===== config.mk =====
export PLATFORM = ihp-sg13g2
export DESIGN_NAME = timer_bus_master_flat
export DESIGN_NICKNAME = d
export VERILOG_FILES = /design/src/rtl/timer_bus_master_pkg.sv /design/src/rtl/timer_bus_master_if.sv /design/src/rtl/timer_bus_master_cmd_fifo.sv /design/src/rtl/timer_bus_master.sv /design/src/flat_wrapper.sv
export SDC_FILE = /design/constraint.sdc
export NUM_CORES = 1
export LEC_CHECK = 0
export BUFFER_PORTS_ARGS = -buffer_cell sg13g2_buf_2
export CAP_MARGIN = 5
export CORE_ASPECT_RATIO = 0.9
export CORE_MARGIN = 17
export CORE_UTILIZATION = 51
export DETAILED_ROUTE_END_ITERATION = 6
export PLACE_DENSITY = 0.8
export SYNTH_ARGS = -nofsm -noshare
export SYNTH_HDL_FRONTEND = slang
export SYNTH_SLANG_ARGS = --single-unit

===== constraint.sdc =====
create_clock -name clk -period 1 [get_ports clk]
set_clock_uncertainty 0.1 [all_clocks]
set_input_delay 0.05 -clock clk [delete_from_list [all_inputs] [get_ports clk]]
set_output_delay 0.05 -clock clk [all_outputs]
set_load 0.03 [all_outputs]

===== src/rtl/timer_bus_master_pkg.sv =====
// Shared types and constants for the timer register bus initiator.
package timer_bus_pkg;

    localparam logic [1:0] ADDR_STARTSTOP = 2'b00;
    localparam logic [1:0] ADDR_TIMER1    = 2'b01;
    localparam logic [1:0] ADDR_TIMER2    = 2'b10;

    localparam logic [1:0] BUS_ADDR_IDLE  = 2'b00;
    localparam logic [7:0] BUS_DATA_IDLE  = 8'h00;

    typedef enum logic [1:0] {
        ST_IDLE,
        ST_SETUP,
        ST_STROBE,
        ST_RELEASE
    } state_e;

    typedef struct packed {
        logic       write;
        logic [1:0] addr;
        logic [7:0] wdata;
    } cmd_t;

endpackage


===== src/rtl/timer_bus_master_if.sv =====
// Command, response and register-bus signals of timer_bus_master; master = the initiator's view.
interface timer_bus_master_if;

    logic       cmd_valid;
    logic       cmd_ready;
    logic       cmd_write;
    logic [1:0] cmd_addr;
    logic [7:0] cmd_wdata;

    logic       rsp_valid;
    logic       rsp_write;
    logic [1:0] rsp_addr;
    logic [7:0] rsp_rdata;
    logic       busy;

    logic [1:0] addr;
    logic [7:0] wdata;
    logic       write;
    logic       read;
    logic [7:0] rdata;

    modport master (
        input  cmd_valid, cmd_write, cmd_addr, cmd_wdata, rdata,
        output cmd_ready, rsp_valid, rsp_write, rsp_addr, rsp_rdata, busy,
        output addr, wdata, write, read
    );

    modport slave (
        output cmd_valid, cmd_write, cmd_addr, cmd_wdata, rdata,
        input  cmd_ready, rsp_valid, rsp_write, rsp_addr, rsp_rdata, busy,
        input  addr, wdata, write, read
    );

endinterface


===== src/rtl/timer_bus_master_cmd_fifo.sv =====
// Synchronous command FIFO (timer_cmd_fifo); compiled only when TIMER_CMD_FIFO_EN is defined.
`ifdef TIMER_CMD_FIFO_EN
module timer_cmd_fifo
    import timer_bus_pkg::*;
#(
    parameter int DEPTH = 4
) (
    input  logic clk,
    input  logic rst,
    input  logic push_i,
    input  cmd_t din_i,
    input  logic pop_i,
    output cmd_t dout_o,
    output logic full_o,
    output logic empty_o
);

    localparam int AW = $clog2(DEPTH);

    cmd_t          mem_q [DEPTH];
    logic [AW:0]   wr_ptr_q;
    logic [AW:0]   rd_ptr_q;

    always_ff @(posedge clk) begin
        if (rst) begin
            wr_ptr_q <= '0;
            rd_ptr_q <= '0;
        end else begin
            if (push_i) wr_ptr_q <= wr_ptr_q + 1'b1;
            if (pop_i)  rd_ptr_q <= rd_ptr_q + 1'b1;
        end
    end

    always_ff @(posedge clk) begin
        if (push_i) mem_q[wr_ptr_q[AW-1:0]] <= din_i;
    end

    // Extra pointer bit distinguishes full from empty when the indices match.
    assign dout_o  = mem_q[rd_ptr_q[AW-1:0]];
    assign empty_o = (wr_ptr_q == rd_ptr_q);
    assign full_o  = (wr_ptr_q[AW-1:0] == rd_ptr_q[AW-1:0]) && (wr_ptr_q[AW] != rd_ptr_q[AW]);

endmodule
`endif


===== src/rtl/timer_bus_master.sv =====
// Timer register bus initiator: replays commands as setup/strobe/release transactions.
// Optional command FIFO enabled with `define TIMER_CMD_FIFO_EN.
module timer_bus_master
    import timer_bus_pkg::*;
#(
    parameter int FIFO_DEPTH = 4
) (
    input  logic               clk,
    input  logic               rst,
    timer_bus_master_if.master bus
);

    if (FIFO_DEPTH < 2 || (FIFO_DEPTH & (FIFO_DEPTH - 1)) != 0) begin : g_bad_depth
        $error("FIFO_DEPTH must be a power of two and at least 2");
    end

    state_e     state_q;
    logic       cmd_write_q;
    logic [1:0] cmd_addr_q;
    logic [1:0] addr_q;
    logic [7:0] wdata_q;
    logic       write_q;
    logic       read_q;
    logic       rsp_valid_q;
    logic       rsp_write_q;
    logic [1:0] rsp_addr_q;
    logic [7:0] rsp_rdata_q;

    cmd_t cmd_in;
    cmd_t cmd_next;
    logic cmd_avail;
    logic queued;
    logic take;

    assign cmd_in = '{write: bus.cmd_write, addr: bus.cmd_addr, wdata: bus.cmd_wdata};
    assign take   = (state_q == ST_IDLE || state_q == ST_RELEASE) && cmd_avail;

`ifdef TIMER_CMD_FIFO_EN
    logic fifo_full;
    logic fifo_empty;

    timer_cmd_fifo #(.DEPTH(FIFO_DEPTH)) u_cmd_fifo (
        .clk     (clk),
        .rst     (rst),
        .push_i  (bus.cmd_valid && !fifo_full),
        .din_i   (cmd_in),
        .pop_i   (take),
        .dout_o  (cmd_next),
        .full_o  (fifo_full),
        .empty_o (fifo_empty)
    );

    assign cmd_avail     = !fifo_empty;
    assign queued        = !fifo_empty;
    assign bus.cmd_ready = !fifo_full;
`else
    // Without a queue the command is taken straight from the port into the FSM.
    assign cmd_next      = cmd_in;
    assign cmd_avail     = bus.cmd_valid;
    assign queued        = 1'b0;
    assign bus.cmd_ready = (state_q == ST_IDLE || state_q == ST_RELEASE) && !rst;
`endif

    always_ff @(posedge clk) begin
        if (rst) begin
            state_q     <= ST_IDLE;
            cmd_write_q <= 1'b0;
            cmd_addr_q  <= BUS_ADDR_IDLE;
            addr_q      <= BUS_ADDR_IDLE;
            wdata_q     <= BUS_DATA_IDLE;
            write_q     <= 1'b0;
            read_q      <= 1'b0;
            rsp_valid_q <= 1'b0;
            rsp_write_q <= 1'b0;
            rsp_addr_q  <= BUS_ADDR_IDLE;
            rsp_rdata_q <= BUS_DATA_IDLE;
        end else begin
            case (state_q)
                ST_IDLE, ST_RELEASE: begin
                    rsp_valid_q <= 1'b0;
                    if (take) begin
                        state_q     <= ST_SETUP;
                        cmd_write_q <= cmd_next.write;
                        cmd_addr_q  <= cmd_next.addr;
                        addr_q      <= cmd_next.addr;
                        wdata_q     <= cmd_next.wdata;
                    end else begin
                        state_q     <= ST_IDLE;
                    end
                end
                ST_SETUP: begin
                    state_q <= ST_STROBE;
                    write_q <= cmd_write_q;
                    read_q  <= !cmd_write_q;
                end
                ST_STROBE: begin
                    // rdata is valid while read is high, so it is captured on this edge.
                    state_q     <= ST_RELEASE;
                    write_q     <= 1'b0;
                    read_q      <= 1'b0;
                    addr_q      <= BUS_ADDR_IDLE;
                    wdata_q     <= BUS_DATA_IDLE;
                    rsp_valid_q <= 1'b1;
                    rsp_write_q <= cmd_write_q;
                    rsp_addr_q  <= cmd_addr_q;
                    rsp_rdata_q <= cmd_write_q ? BUS_DATA_IDLE : bus.rdata;
                end
                default: state_q <= ST_IDLE;
            endcase
        end
    end

    assign bus.addr      = addr_q;
    assign bus.wdata     = wdata_q;
    assign bus.write     = write_q;
    assign bus.read      = read_q;
    assign bus.rsp_valid = rsp_valid_q;
    assign bus.rsp_write = rsp_write_q;
    assign bus.rsp_addr  = rsp_addr_q;
    assign bus.rsp_rdata = rsp_rdata_q;
    assign bus.busy      = (state_q != ST_IDLE) || queued;

endmodule


===== src/flat_wrapper.sv =====
// flat-port wrapper written by rule: the top's interface ports become plain ports
module timer_bus_master_flat import timer_bus_pkg::*;
#(
    parameter int FIFO_DEPTH = 4
)
  (clk, rst, bus_cmd_valid, bus_cmd_write, bus_cmd_addr, bus_cmd_wdata, bus_rdata, bus_cmd_ready, bus_rsp_valid, bus_rsp_write, bus_rsp_addr, bus_rsp_rdata, bus_busy, bus_addr, bus_wdata, bus_write, bus_read);
  timer_bus_master_if bus_i ();
  input  logic clk;
  input  logic rst;
  input wire logic [$bits(bus_i.cmd_valid)-1:0] bus_cmd_valid;
  input wire logic [$bits(bus_i.cmd_write)-1:0] bus_cmd_write;
  input wire logic [$bits(bus_i.cmd_addr)-1:0] bus_cmd_addr;
  input wire logic [$bits(bus_i.cmd_wdata)-1:0] bus_cmd_wdata;
  input wire logic [$bits(bus_i.rdata)-1:0] bus_rdata;
  output wire logic [$bits(bus_i.cmd_ready)-1:0] bus_cmd_ready;
  output wire logic [$bits(bus_i.rsp_valid)-1:0] bus_rsp_valid;
  output wire logic [$bits(bus_i.rsp_write)-1:0] bus_rsp_write;
  output wire logic [$bits(bus_i.rsp_addr)-1:0] bus_rsp_addr;
  output wire logic [$bits(bus_i.rsp_rdata)-1:0] bus_rsp_rdata;
  output wire logic [$bits(bus_i.busy)-1:0] bus_busy;
  output wire logic [$bits(bus_i.addr)-1:0] bus_addr;
  output wire logic [$bits(bus_i.wdata)-1:0] bus_wdata;
  output wire logic [$bits(bus_i.write)-1:0] bus_write;
  output wire logic [$bits(bus_i.read)-1:0] bus_read;
  assign bus_i.cmd_valid = bus_cmd_valid;
  assign bus_i.cmd_write = bus_cmd_write;
  assign bus_i.cmd_addr = bus_cmd_addr;
  assign bus_i.cmd_wdata = bus_cmd_wdata;
  assign bus_i.rdata = bus_rdata;
  assign bus_cmd_ready = bus_i.cmd_ready;
  assign bus_rsp_valid = bus_i.rsp_valid;
  assign bus_rsp_write = bus_i.rsp_write;
  assign bus_rsp_addr = bus_i.rsp_addr;
  assign bus_rsp_rdata = bus_i.rsp_rdata;
  assign bus_busy = bus_i.busy;
  assign bus_addr = bus_i.addr;
  assign bus_wdata = bus_i.wdata;
  assign bus_write = bus_i.write;
  assign bus_read = bus_i.read;
  timer_bus_master #(.FIFO_DEPTH(FIFO_DEPTH)) u_core (.clk(clk), .rst(rst), .bus(bus_i));
endmodule

# [Word-level counts from Yosys, hierarchy flattened]
# Cells that the tools add are included.
[totals] ff_bits=29 in_bits=22 output_inout_bits=26 elab_cells=37
[classes] eq_ne=4 muxes=10 n_reduce_logical=12
[op_table] operator="$mux W8" count=2
[op_table] operator="$pmux W8 S2" count=1
[op_table] operator="$pmux W1 S2" count=3
[op_table] operator="$pmux W2 S3" count=1
[op_table] operator="$reduce_bool A2 Y1" count=3
[op_table] operator="$eq A2 B2 Y1 const B" count=2
[op_table] operator="$pmux W2 S2" count=1
[op_table] operator="$reduce_and A2 Y1" count=2
[op_table] operator="$eq A2 B1 Y1 const B" count=1
[op_table] operator="$logic_and A1 B1 Y1" count=2
[op_table] operator="$logic_not A1 Y1" count=2
[op_table] operator="$logic_not A2 Y1" count=1
[op_table] operator="$mux W2" count=1
[op_table] operator="$ne A2 B1 Y1 const B" count=1
[op_table] operator="$reduce_or A2 Y1" count=1
[op_table] operator="$logic_or A1 B1 Y1" count=1
[op_table] operator="$mux W1" count=1

# [Logic depth before layout (Yosys ltp)]
# Gate-level depths: netlist (run 1).
[logic_depth] depth_word=5 mapped_depth=5 ltp_nobuf=3

# [Least setup slack after synthesis (run 1)]
# OpenSTA, ideal clock, no wires.
[synth_path] path_type="reg2reg" startpoint="register u_core.state_q[1]" endpoint="register u_core.cmd_write_q" setup_time_ps=122 arrival_ps=695 required_time_ps=778 slack_ps=83 stages_incl_launch_ff=5 n_path_buf=1 synth_period_minus_slack_ps=917 cell_sequence="dfrbpq_1 > buf_8 > xnor2_1 > and2_2 > mux2_1"
[synth_between] elab_chain_len=4 word_cells_on_any_way=6 classes_between="1 x eq/ne; 5 x reduce/logical"
[synth_lines] item="start, declared" line="timer_bus_master.sv:17" source="state_e state_q;"
[synth_lines] item="start signal, assigned" line="timer_bus_master.sv:66" source="state_q <= ST_IDLE;"
[synth_lines] item="start signal, assigned" line="timer_bus_master.sv:82" source="state_q <= ST_SETUP;"
[synth_lines] item="start signal, assigned" line="timer_bus_master.sv:88" source="state_q <= ST_IDLE;"
[synth_lines] item="$eq A2 B2 Y1 or $logic_not A2 Y1 (tied branches)" line="timer_bus_master.sv:36, timer_bus_master.sv:78"
[synth_lines] item="$logic_or A1 B1 Y1" line="timer_bus_master.sv:36" source="assign take = (state_q == ST_IDLE || state_q == ST_RELEASE) && cmd_avail;"
[synth_lines] item="$logic_and A1 B1 Y1" line="timer_bus_master.sv:36"
[synth_lines] item="$reduce_and A2 Y1 (no line) *"
[synth_lines] item="end signal, assigned" line="timer_bus_master.sv:83" source="cmd_write_q <= cmd_next.write;"
[synth_lines] item="end, declared" line="timer_bus_master.sv:18" source="logic cmd_write_q;"
# Every way passes the cells marked *; elsewhere a longest branch is shown, timed or not.
# A chain may end at the register's enable or synchronous reset.

# [Worst setup path in the final report (run 1)]
[layout_path] startpoint="register u_core.state_q[1]" endpoint="register u_core.wdata_q[4], in the netlist u_core.bus.wdata[4]"
[layout_between] elab_chain_len=5 word_cells_on_any_way=10 classes_between="3 x eq/ne; 1 x mux; 6 x reduce/logical"
[layout_lines] item="$eq A2 B2 Y1 or $logic_not A2 Y1 (tied branches)" line="timer_bus_master.sv:36, timer_bus_master.sv:78"
[layout_lines] item="$logic_or A1 B1 Y1" line="timer_bus_master.sv:36"
[layout_lines] item="$logic_and A1 B1 Y1" line="timer_bus_master.sv:36"
[layout_lines] item="$ne A2 B1 Y1 (no line)"
[layout_lines] item="$reduce_and A2 Y1 (no line)"
[layout_lines] item="end signal, assigned" line="timer_bus_master.sv:86" source="wdata_q <= cmd_next.wdata;"
[layout_lines] item="end, declared" line="timer_bus_master.sv:21" source="logic [7:0] wdata_q;"
# Several ways; a longest one is shown, not always the timed one.

==> impl_metrics.py, run 1 <==
metrics = {
    "run_status": {
        "status": "finished with violations",
        "violations": "negative setup slack",
    },
    "synth": {
        "synth_top_cell_area_share_pct": 55.61,
        "synth_area_leaders": "dfrbpq_1 56%, a21oi_1 11%, nand2_1 4.3%, nor4_1 4.3%, nor2_1 3.7%",
        "ys_ff_latch": 29,
        "ys_warn_count": 1,
        "yosysTopAreaCell": "dfrbpq_1",
        "syn_area_per_cell_um2": 16.92,
        "syn_inst": 151,
        "synth_cell_types": 23,
        "yosysSeqAreaShare_pct": 55.61,
        "synth_area_um2": 2555,
    },
    "placement": {
        "dp_hpwl_mm": 4.303,
        "gp_congestion": 0.5073,
        "dp_slack_ns": -0.06145,
        "port_buffers": 47,
    },
    "clocking": {
        "cts-root-buf": "buf_4",
        "cts_max_path_buffers": 2,
        "cts_buffers": 9,
        "cts_tree": "built",
        "clock_sinks": 29,
        "clk_latency_ns": 0.22,
        "path_clk_slew_ns": 0.04,
        "htree_levels": 3,
    },
    "timing": {
        "rsz0062_at_grt": "true",
        "drv_fanout": 0,
        "setup_viol": 4,
        "final_hold_viol_count": 0,
        "maxSlewHeadroom_pct": 91.23,
        "period_share_pct": 103.2,
        "post-route-worst-setup-slack_ns": -0.03164,
        "fmax_mhz": 969.3,
        "worst_pin_slew_ns": 0.2199,
        "finalMaxSlewViolations": 0,
        "period_needed_ns": 1.032,
    },
    "setup_path": {
        "endpoint_kind": "flip-flop",
        "crit_fanout": 5,
        "crit_path_start_kind": "flip-flop",
        "critical_path_arrival_ns": 1.00,
        "path_class": "reg2reg",
        "required_ns": 0.97,
    },
    "layout": {
        "final_util_pct": 79.14,
        "drive_above_1_share_pct": 30.71,
        "num-fill-cells": 197,
        "fin_nets": 288,
        "diodes": 0,
        "area_delta_synth_final_pct": 47.16,
    },
    "pwr": {
        "peakVddDrop_mv": 9.379,
        "p_per_area_nw_per_um2": 799.1,
        "static-leakage-power_nw": 87.03,
        "p_total_mw": 3.004,
    },
    "die": {
        "core_um2": 4750,
        "die_h_um": 101.1,
        "fp-row-count": 17,
        "dieWidth_um": 108.6,
        "tap_cells": 0,
        "start_util_pct": 53.78,
        "pin_count": 48,
        "dieArea_um2": 10980,
    },
    "detailed_routing": {
        "viasPerCell": 5.382,
        "vias": 1437,
        "detail-route-antenna-nets": 0,
        "routedWlPerCell_um": 23.54,
        "drt-total-wl_mm": 6.285,
        "drc": 0,
        "drtIter0Drc": 100,
        "wl_metal4_um": 232,
        "firstDrtPassIters": 5,
        "wl_metal2_mm": 3.921,
        "wl_metal3_mm": 2.131,
    },
    "job": {
        "maxCapViolCount": 0,
    },
    "grt": {
        "grt_pass1_wl_mm": 9.684,
        "grt_pass1_vias": 1450,
        "antenna_found_initial": 0,
        "grt_max_degree": 9,
        "grt_usage_pct": 8.019,
        "grt_overflow_total": 0,
    },
    "hold_path": {
        "min_path_type": "in2reg",
    },
}
[final cells by class]
type                    count  area (um2)  area share [%]
clock buffers               9       130.6           3.475
multi-input cells         106        1061           28.23
inverters                   3       18.14          0.4826
flip-flops and latches     29        1424           37.89
clock inverters             3       16.33          0.4344
tie cells                  29       210.5           5.598
repair buffers             88       898.1           23.89
[sequential cells by signal, indices dropped and copies added, names as in the netlist]
| name | count |
|---|---|
| u_core.cmd_write_q | 1 |
| u_core.bus.addr | 2 |
| u_core.bus.rsp_valid | 1 |
| u_core.state_q | 2 |
| u_core.bus.rsp_write | 1 |
| u_core.bus.rsp_rdata | 8 |
| u_core.bus.write | 1 |
| u_core.bus.read | 1 |
| u_core.bus.rsp_addr | 2 |
| u_core.bus.wdata | 8 |
| u_core.cmd_addr_q | 2 |
[critical path, stage by stage (launching register included)]
cell	delay [ns]
dfrbpq_2	0.21
buf_1	0.08
nand2b_1	0.13
buf_2	0.13
a21oi_1	0.09
nor4_2	0.14
[path summary, 6_finish.rpt]
| check | cells after the start | slack, ns | from | end |
|---|---|---|---|---|
| worst min-delay path | 3 | 0.005 | rst | u_core.bus.read |
| worst max-delay path | 5 | -0.03 | u_core.state_q[1] | u_core.bus.wdata[4] |
| worst min register to register | 2 | 0.20 | u_core.cmd_addr_q[1] | u_core.bus.rsp_addr[1] |
| worst max register to register | 5 | -0.03 | u_core.state_q[1] | u_core.bus.wdata[4] |
[layout by cell type (no fill, tap or decap), drive strengths merged]
cell type	count
a22oi	2
nor2b	8
nand2	15
a21oi	31
nor3	2
or2	1
buf	85
dfrbpq	29
nand3	8
nor4	10
tiehi	29
dlygate4sd3	12
nand2b	10
and2	1
nor2	13
inv	6
a21o	1
xnor2	1
mux2	3
[power by group]
group          total [mW]  internal (mW)  switching [mW]
logic               0.623          0.278           0.345
clock network       0.628          0.337           0.290
registers            1.75           1.71          0.0437
total                3.00           2.33           0.679
[per-layer routing]
metal   share of wire, %  vias to the layer above  track usage [%]
Metal1                 -                      739                -
Metal2                62                      647            24.06
Metal3                34                       51            9.971
Metal4               3.7                        0                0
Metal5                 0                        -                0
[cell families after synthesis]
logic type	count (synthesis)	share of synthesized area [%]
muxes	3	2.131
xor gates and xnor gates	1	0.5682
and+or+nand+nor	68	23.08
DFF	29	55.61
AOI/OAI and AO/OA	34	12.36
buffers and inverters	15	5.966
other	1	0.2841
[per-stage QoR]
step,area (um2),cells,hold slack (ns),setup TNS [ns]
finish,3759,267,0.005121,-0.06170
CTS,3623,265,0.002906,-0.02419
global route,3759,267,0.003515,-0.7076
detailed placement,3230,236,0.1398,-0.1053
global placement,3230,236,0.1340,0
floorplan,2758,179,0.06615,0
[cell usage after synthesis]
master,n
nand2_1,15
buf_2,4
nor2_1,13
and2_2,1
nor2b_2,1
xnor2_1,1
inv_1,2
a21o_1,1
buf_1,5
buf_4,1
nor3_1,2
nand3_1,8
nor4_1,10
tiehi,1
buf_8,2
inv_2,1
nor2b_1,7
a22oi_1,2
nand2b_1,10
mux2_1,3
or2_1,1
a21oi_1,31
dfrbpq_1,29
[repair_timing]
item,CTS,global route
endpoints found under the hold margin,12,0
hold buffers,12,0
setup buffers,5,2
setup endpoints to repair,8,17
gates resized for setup,6,18
pin swaps,1,7
Power figures use the tool's default switching activity.
==> inputs of run 2 (changes only) <==
--- a/config.mk
+++ b/config.mk
@@ -8,10 +8,11 @@
 export BUFFER_PORTS_ARGS = -buffer_cell sg13g2_buf_2
 export CAP_MARGIN = 5
 export CORE_ASPECT_RATIO = 0.9
-export CORE_MARGIN = 17
+export CORE_MARGIN = 18
 export CORE_UTILIZATION = 51
 export DETAILED_ROUTE_END_ITERATION = 6
 export PLACE_DENSITY = 0.8
 export SYNTH_ARGS = -nofsm -noshare
 export SYNTH_HDL_FRONTEND = slang
+export SYNTH_HIERARCHICAL = 1
 export SYNTH_SLANG_ARGS = --single-unit
==> impl_metrics.py, run 2 <==
metrics = {
    "run_status": {
        "status": "finished with violations",
        "violations": "negative setup slack",
    },
    "synth": {
        "yosysTopAreaCell": "dfrbpq_1",
        "synthTopCellsByCount": "31 x a21oi_1, 29 x dfrbpq_1, 16 x nand2_1",
        "synth_cell_types": 20,
        "synth-simple-area-share_pct": 23.25,
        "syn_area_per_cell_um2": 16.85,
        "yosysSeqAreaShare_pct": 55.85,
        "ys_ff_latch": 29,
        "muxShareOfSynthArea_pct": 2.140,
        "syn_inst": 151,
        "synth_area_leaders": "dfrbpq_1 56%, a21oi_1 11%, nand2_1 4.6%, nor4_1 4.3%, nor2_1 3.7%",
        "synth_area_um2": 2544,
        "synth_compound_area_share_pct": 12.27,
        "ys_warn_count": 4,
        "synth_comb_area_leader": "simple AND/OR/NAND/NOR gates",
        "synthXorXnorAreaFrac_pct": 0.5706,
        "synth_top_cell_area_share_pct": 55.85,
        "synth_most_common_cell": "a21oi_1",
        "synth_ff_type": "dfrbpq_1",
    },
    "setup_path": {
        "reg2reg_depth": 5,
        "slowest_stage": "dfrbpq_2",
        "reg2reg_from": "u_core/state_q[1]",
        "critical_path_arrival_ns": 1.01,
        "path_cells": "buf_1, nor2b_2, buf_2, nand3_1, a21oi_1",
        "crit_fanout": 8,
        "endpoint_kind": "flip-flop",
        "crit_start": "u_core/state_q[1]",
        "max_stage_delay_ns": 0.21,
        "crit_path_start_kind": "flip-flop",
        "required_ns": 0.99,
        "path_class": "reg2reg",
    },
    "timing": {
        "worst_pin_slew_ns": 0.2011,
        "drv_fanout": 0,
        "period_share_pct": 101.7,
        "final_hold_viol_count": 0,
        "setup_viol": 4,
        "fmax_mhz": 982.9,
        "rsz0062_at_grt": "true",
        "finalMaxSlewViolations": 0,
        "holdWs_ns": 0.01384,
        "period_needed_ns": 1.017,
        "maxSlewHeadroom_pct": 91.98,
        "post-route-worst-setup-slack_ns": -0.01739,
    },
    "grt": {
        "grt_usage_pct": 7.390,
        "grt_pass1_vias": 1472,
        "grt_pass1_wl_mm": 9.309,
        "grt_overflow_total": 0,
        "grt_max_degree": 9,
        "antenna_found_initial": 0,
    },
    "clocking": {
        "cts_buffers": 9,
        "cts_max_path_buffers": 2,
        "path_clk_slew_ns": 0.04,
        "cts-root-buf": "buf_4",
        "clock_sinks": 29,
        "clk_latency_ns": 0.22,
        "cts_tree": "built",
        "htree_levels": 3,
    },
    "pwr": {
        "comb_power_share_pct": 18.4,
        "switchingPower_mw": 0.6092,
        "clockPowerShare_pct": 21.5,
        "p_total_mw": 2.874,
        "peakVddDrop_mv": 8.856,
        "p_per_area_nw_per_um2": 778.7,
        "swShare_pct": 21.20,
        "static-leakage-power_nw": 91.70,
        "p_int_mw": 2.264,
        "power_frac_seq_pct": 60.1,
    },
    "die": {
        "dieArea_um2": 11380,
        "fp-row-count": 17,
        "die_h_um": 103,
        "tap_cells": 0,
        "core_um2": 4750,
        "start_util_pct": 53.55,
        "pin_count": 48,
        "dieWidth_um": 110.4,
    },
    "hold_path": {
        "whs_path_depth": 4,
        "min_path_type": "in2reg",
        "min-delay-start": "bus_cmd_wdata[7]",
    },
    "layout": {
        "final_util_pct": 77.69,
        "layoutNonFillerInstCount": 266,
        "layout_commonest_cell": "buf_2",
        "fin_nets": 287,
        "final_cell_mix": "56 x buf_2, 31 x a21oi_1, 29 x tiehi, 27 x dfrbpq_1, 16 x nand2_1",
        "final_cell_area_um2": 3690,
        "diodes": 0,
        "drive_above_1_share_pct": 28.95,
        "area_delta_synth_final_pct": 45.08,
        "num-fill-cells": 213,
    },
    "placement": {
        "place_area_um2": 3228,
        "port_buffers": 47,
        "placed_cells": 235,
        "gp_congestion": 0.4833,
        "dp_hpwl_mm": 4.271,
    },
    "detailed_routing": {
        "detail-route-antenna-nets": 0,
        "vias": 1442,
        "firstDrtPassIters": 4,
        "routedWlPerCell_um": 21.80,
        "viasPerCell": 5.421,
        "drc": 0,
        "drt-total-wl_mm": 5.799,
        "drtIter0Drc": 91,
    },
    "job": {
        "maxCapViolCount": 0,
    },
}
[run 2: changes by cell type after synthesis]
cell,before,now
inv_2,1,0
buf_2,4,5
nor2b_1,7,6
inv_1,2,4
a21o_1,1,0
buf_1,5,4
nor2b_2,1,2
o21ai_1,0,1
nand2_1,15,16
buf_4,1,0
or2_1,1,0
[run 2: cell families (layout without fill, tap and decap cells)]
family	Yosys count	in the layout
simple gates	68	68
flops	29	29
mux	3	3
buf+inv	15	102
compound gates	34	34
other cells	1	29
xor+xnor	1	1
[run 2: path summary, 6_finish.rpt]
check | endpoint | slack, ns
max | u_core/bus.rsp_rdata[6] | -0.02
min | u_core/bus.wdata[7] | 0.01
max reg2reg | u_core/bus.rsp_rdata[6] | -0.02
min reg2reg | u_core/bus.rsp_rdata[5] | 0.20
[run 2: routing by layer]
layer / wire length (um) / share of wire (%) / global-route usage (%)
Metal2: 3466 / 60 / 20.98
Metal5: 0 / 0 / 0
Metal3: 2179 / 38 / 10.08
Metal4: 154 / 2.7 / 0
[run 2: worst max-delay path, delay by kind of cell (launching register included)]
| family | cells | cell delay, ns |
|---|---|---|
| buffers and inverters | 2 | 0.25 |
| AOI/OAI and AO/OA | 1 | 0.10 |
| and+or+nand+nor | 2 | 0.23 |
| DFF | 1 | 0.21 |
[run 2: power groups by stage]
stage          logic [mW]  clock network, mW  registers (mW)
6_report            0.528              0.619            1.73
5_1_grt             0.570              0.678            1.73
4_1_cts             0.498              0.629            1.73
3_5_place_dp        0.443                  0            1.74
3_3_place_gp        0.428                  0            1.74
2_1_floorplan       0.226                  0            1.80
[run 2: final cells by class]
type,count,area [um2],area share [%]
Clock buffer,9,130.6,3.540
Clock inverter,3,16.33,0.4425
Inverter,4,23.59,0.6391
Multi-Input combinational cell,106,992.5,26.89
Sequential cell,29,1424,38.59
Tie cell,29,210.5,5.703
Timing Repair Buffer,86,892.7,24.19
[run 2: stage by stage]
step | TNS, ns | worst slack, ns
floorplan | 0 | 0.07482
global placement | 0 | 0.06690
detailed placement | -0.04990 | -0.04923
CTS | -0.002876 | -0.002876
global route | -0.5349 | -0.06463
finish | -0.04826 | -0.01739
[run 2: repair_timing]
action	4_1_cts	5_1_grt
gates resized for setup	3	9
pin swaps	1	1
setup endpoints to repair	7	17
hold endpoints to repair	15	0
hold buffers	14	0
setup buffers	5	0
==> inputs of run 3 (changes only) <==
==> constraint.sdc (replaced) <==
create_clock -name clk -period 1 [get_ports clk]
set_clock_uncertainty 0.1 [all_clocks]
set_input_delay 0.1 -clock clk [delete_from_list [all_inputs] [get_ports clk]]
set_output_delay 0.1 -clock clk [all_outputs]
set_load 0.03 [all_outputs]
==> impl_metrics.py, run 3 (synthesis results as in run 2) <==
metrics = {
    "run_status": {
        "status": "finished with violations",
        "violations": "negative setup slack",
    },
    "layout": {
        "num-fill-cells": 208,
        "final_util_pct": 77.77,
        "multiInputGateArea_um2": 1011,
        "area_delta_synth_final_pct": 45.22,
        "drive_above_1_share_pct": 29.21,
        "layout_commonest_cell": "buf_2",
        "final_cell_area_um2": 3694,
        "final_cell_mix": "55 x buf_2, 31 x a21oi_1, 29 x tiehi, 27 x dfrbpq_1, 19 x buf_1",
        "fin_nets": 288,
        "diodes": 0,
        "seqCellArea_um2": 1424,
    },
    "grt": {
        "antenna_found_initial": 0,
        "grt_pass1_vias": 1426,
        "grt_usage_pct": 7.353,
        "grt_overflow_total": 0,
        "grt_max_degree": 9,
        "grt_pass1_wl_mm": 8.956,
    },
    "pwr": {
        "swShare_pct": 21.09,
        "switchingPower_mw": 0.6069,
        "comb_power_share_pct": 18.6,
        "p_per_area_nw_per_um2": 778.8,
        "power_frac_seq_pct": 60.0,
        "static-leakage-power_nw": 90.56,
        "peakVddDrop_mv": 5.228,
        "clockPowerShare_pct": 21.3,
        "p_int_mw": 2.270,
    },
    "timing": {
        "rsz0062_at_grt": "true",
        "setup_viol": 3,
        "finalMaxSlewViolations": 0,
        "post-route-worst-setup-slack_ns": -0.01067,
        "maxSlewHeadroom_pct": 94.26,
        "period_needed_ns": 1.011,
        "worst_pin_slew_ns": 0.1439,
        "final_hold_viol_count": 0,
        "fmax_mhz": 989.4,
        "period_share_pct": 101.1,
        "tns_ns": -0.02267,
        "drv_fanout": 0,
    },
    "detailed_routing": {
        "firstDrtPassIters": 4,
        "drc": 0,
        "detail-route-antenna-nets": 0,
        "wl_metal4_um": 372,
        "wl_metal2_mm": 3.197,
        "viasPerCell": 5.285,
        "drtIter0Drc": 152,
        "drt-total-wl_mm": 5.803,
        "routedWlPerCell_um": 21.73,
        "wl_metal3_mm": 2.234,
        "vias": 1411,
    },
    "setup_path": {
        "path_class": "reg2reg",
        "critical_path_arrival_ns": 1.01,
        "endpoint_kind": "flip-flop",
        "required_ns": 1.00,
        "crit_path_start_kind": "flip-flop",
        "crit_fanout": 5,
    },
    "die": {
        "tap_cells": 0,
        "die_h_um": 103,
        "pin_count": 48,
        "start_util_pct": 53.55,
        "core_um2": 4750,
        "dieWidth_um": 110.4,
        "dieArea_um2": 11380,
        "fp-row-count": 17,
    },
    "clocking": {
        "cts_tree": "built",
        "cts_buffers": 9,
        "cts-root-buf": "buf_4",
        "htree_levels": 3,
        "clock_sinks": 29,
        "clk_latency_ns": 0.22,
        "cts_max_path_buffers": 2,
        "path_clk_slew_ns": 0.04,
    },
    "placement": {
        "gp_congestion": 0.4863,
        "place_area_um2": 3273,
        "port_buffers": 47,
        "dp_hpwl_mm": 4.288,
    },
    "job": {
        "maxCapViolCount": 0,
    },
    "hold_path": {
        "min_path_type": "in2reg",
    },
}
run 3: stage by stage:
| stage | hold slack, ns | instances | setup slack, ns | power (mW) |
|---|---|---|---|---|
| CTS | 0.03367 | 262 | -0.008674 | 2.849 |
| floorplan | 0.1161 | 179 | 0.07482 | 2.029 |
| global placement | 0.1793 | 237 | 0.09057 | 2.184 |
| global route | 0.02918 | 267 | -0.06080 | 3.001 |
| finish | 0.04190 | 267 | -0.01067 | 2.877 |
| detailed placement | 0.1846 | 237 | 0.03304 | 2.201 |
run 3: critical path, cell delays in order (launching register included):
cell	delay (ns)
dfrbpq_2	0.21
xnor2_1	0.11
buf_1	0.10
buf_2	0.08
and2_2	0.12
mux2_1	0.17
run 3: path summary, 6_finish.rpt:
kind	slack, ns	cells after the start	startpoint	end
max reg2reg	-0.01	5	u_core/state_q[1]	u_core/cmd_addr_q[0]
min reg2reg	0.19	2	u_core/bus.rsp_rdata[2]	u_core/bus.rsp_rdata[2]
max	-0.01	5	u_core/state_q[1]	u_core/cmd_addr_q[0]
min	0.04	3	bus_cmd_write	u_core/cmd_write_q
run 3: repair_timing:
item / CTS / global route
setup buffers: 5 / 5
endpoints found under the hold margin: 11 / 0
gates resized for setup: 2 / 9
hold buffers: 9 / 0
setup endpoints to repair: 2 / 18
pin swaps: 1 / 1
run 3: layout make-up:
| cell class | instances | share of cell area (%) |
|---|---|---|
| inverters | 4 | 0.6385 |
| multi-input cells | 106 | 27.36 |
| repair buffers | 87 | 23.77 |
| tie cells | 29 | 5.697 |
| flip-flops and latches | 29 | 38.56 |
| clock inverters | 3 | 0.4420 |
| clock buffers | 9 | 3.536 |
run 3: metal layers:
metal / GRT usage, % / vias to the layer above / part of all wire, %
Metal1: - / 741 / -
Metal2: 20.51 / 620 / 55
Metal3: 10.05 / 50 / 38
Metal4: 0.3404 / 0 / 6.4
Metal5: 0 / - / 0
run 3: power groups by stage:
stage,sequential [mW],clock (mW),combinational (mW)
2_1_floorplan,1.80,0,0.226
3_3_place_gp,1.74,0,0.447
3_5_place_dp,1.74,0,0.459
4_1_cts,1.73,0.628,0.494
5_1_grt,1.73,0.683,0.583
6_report,1.73,0.614,0.536
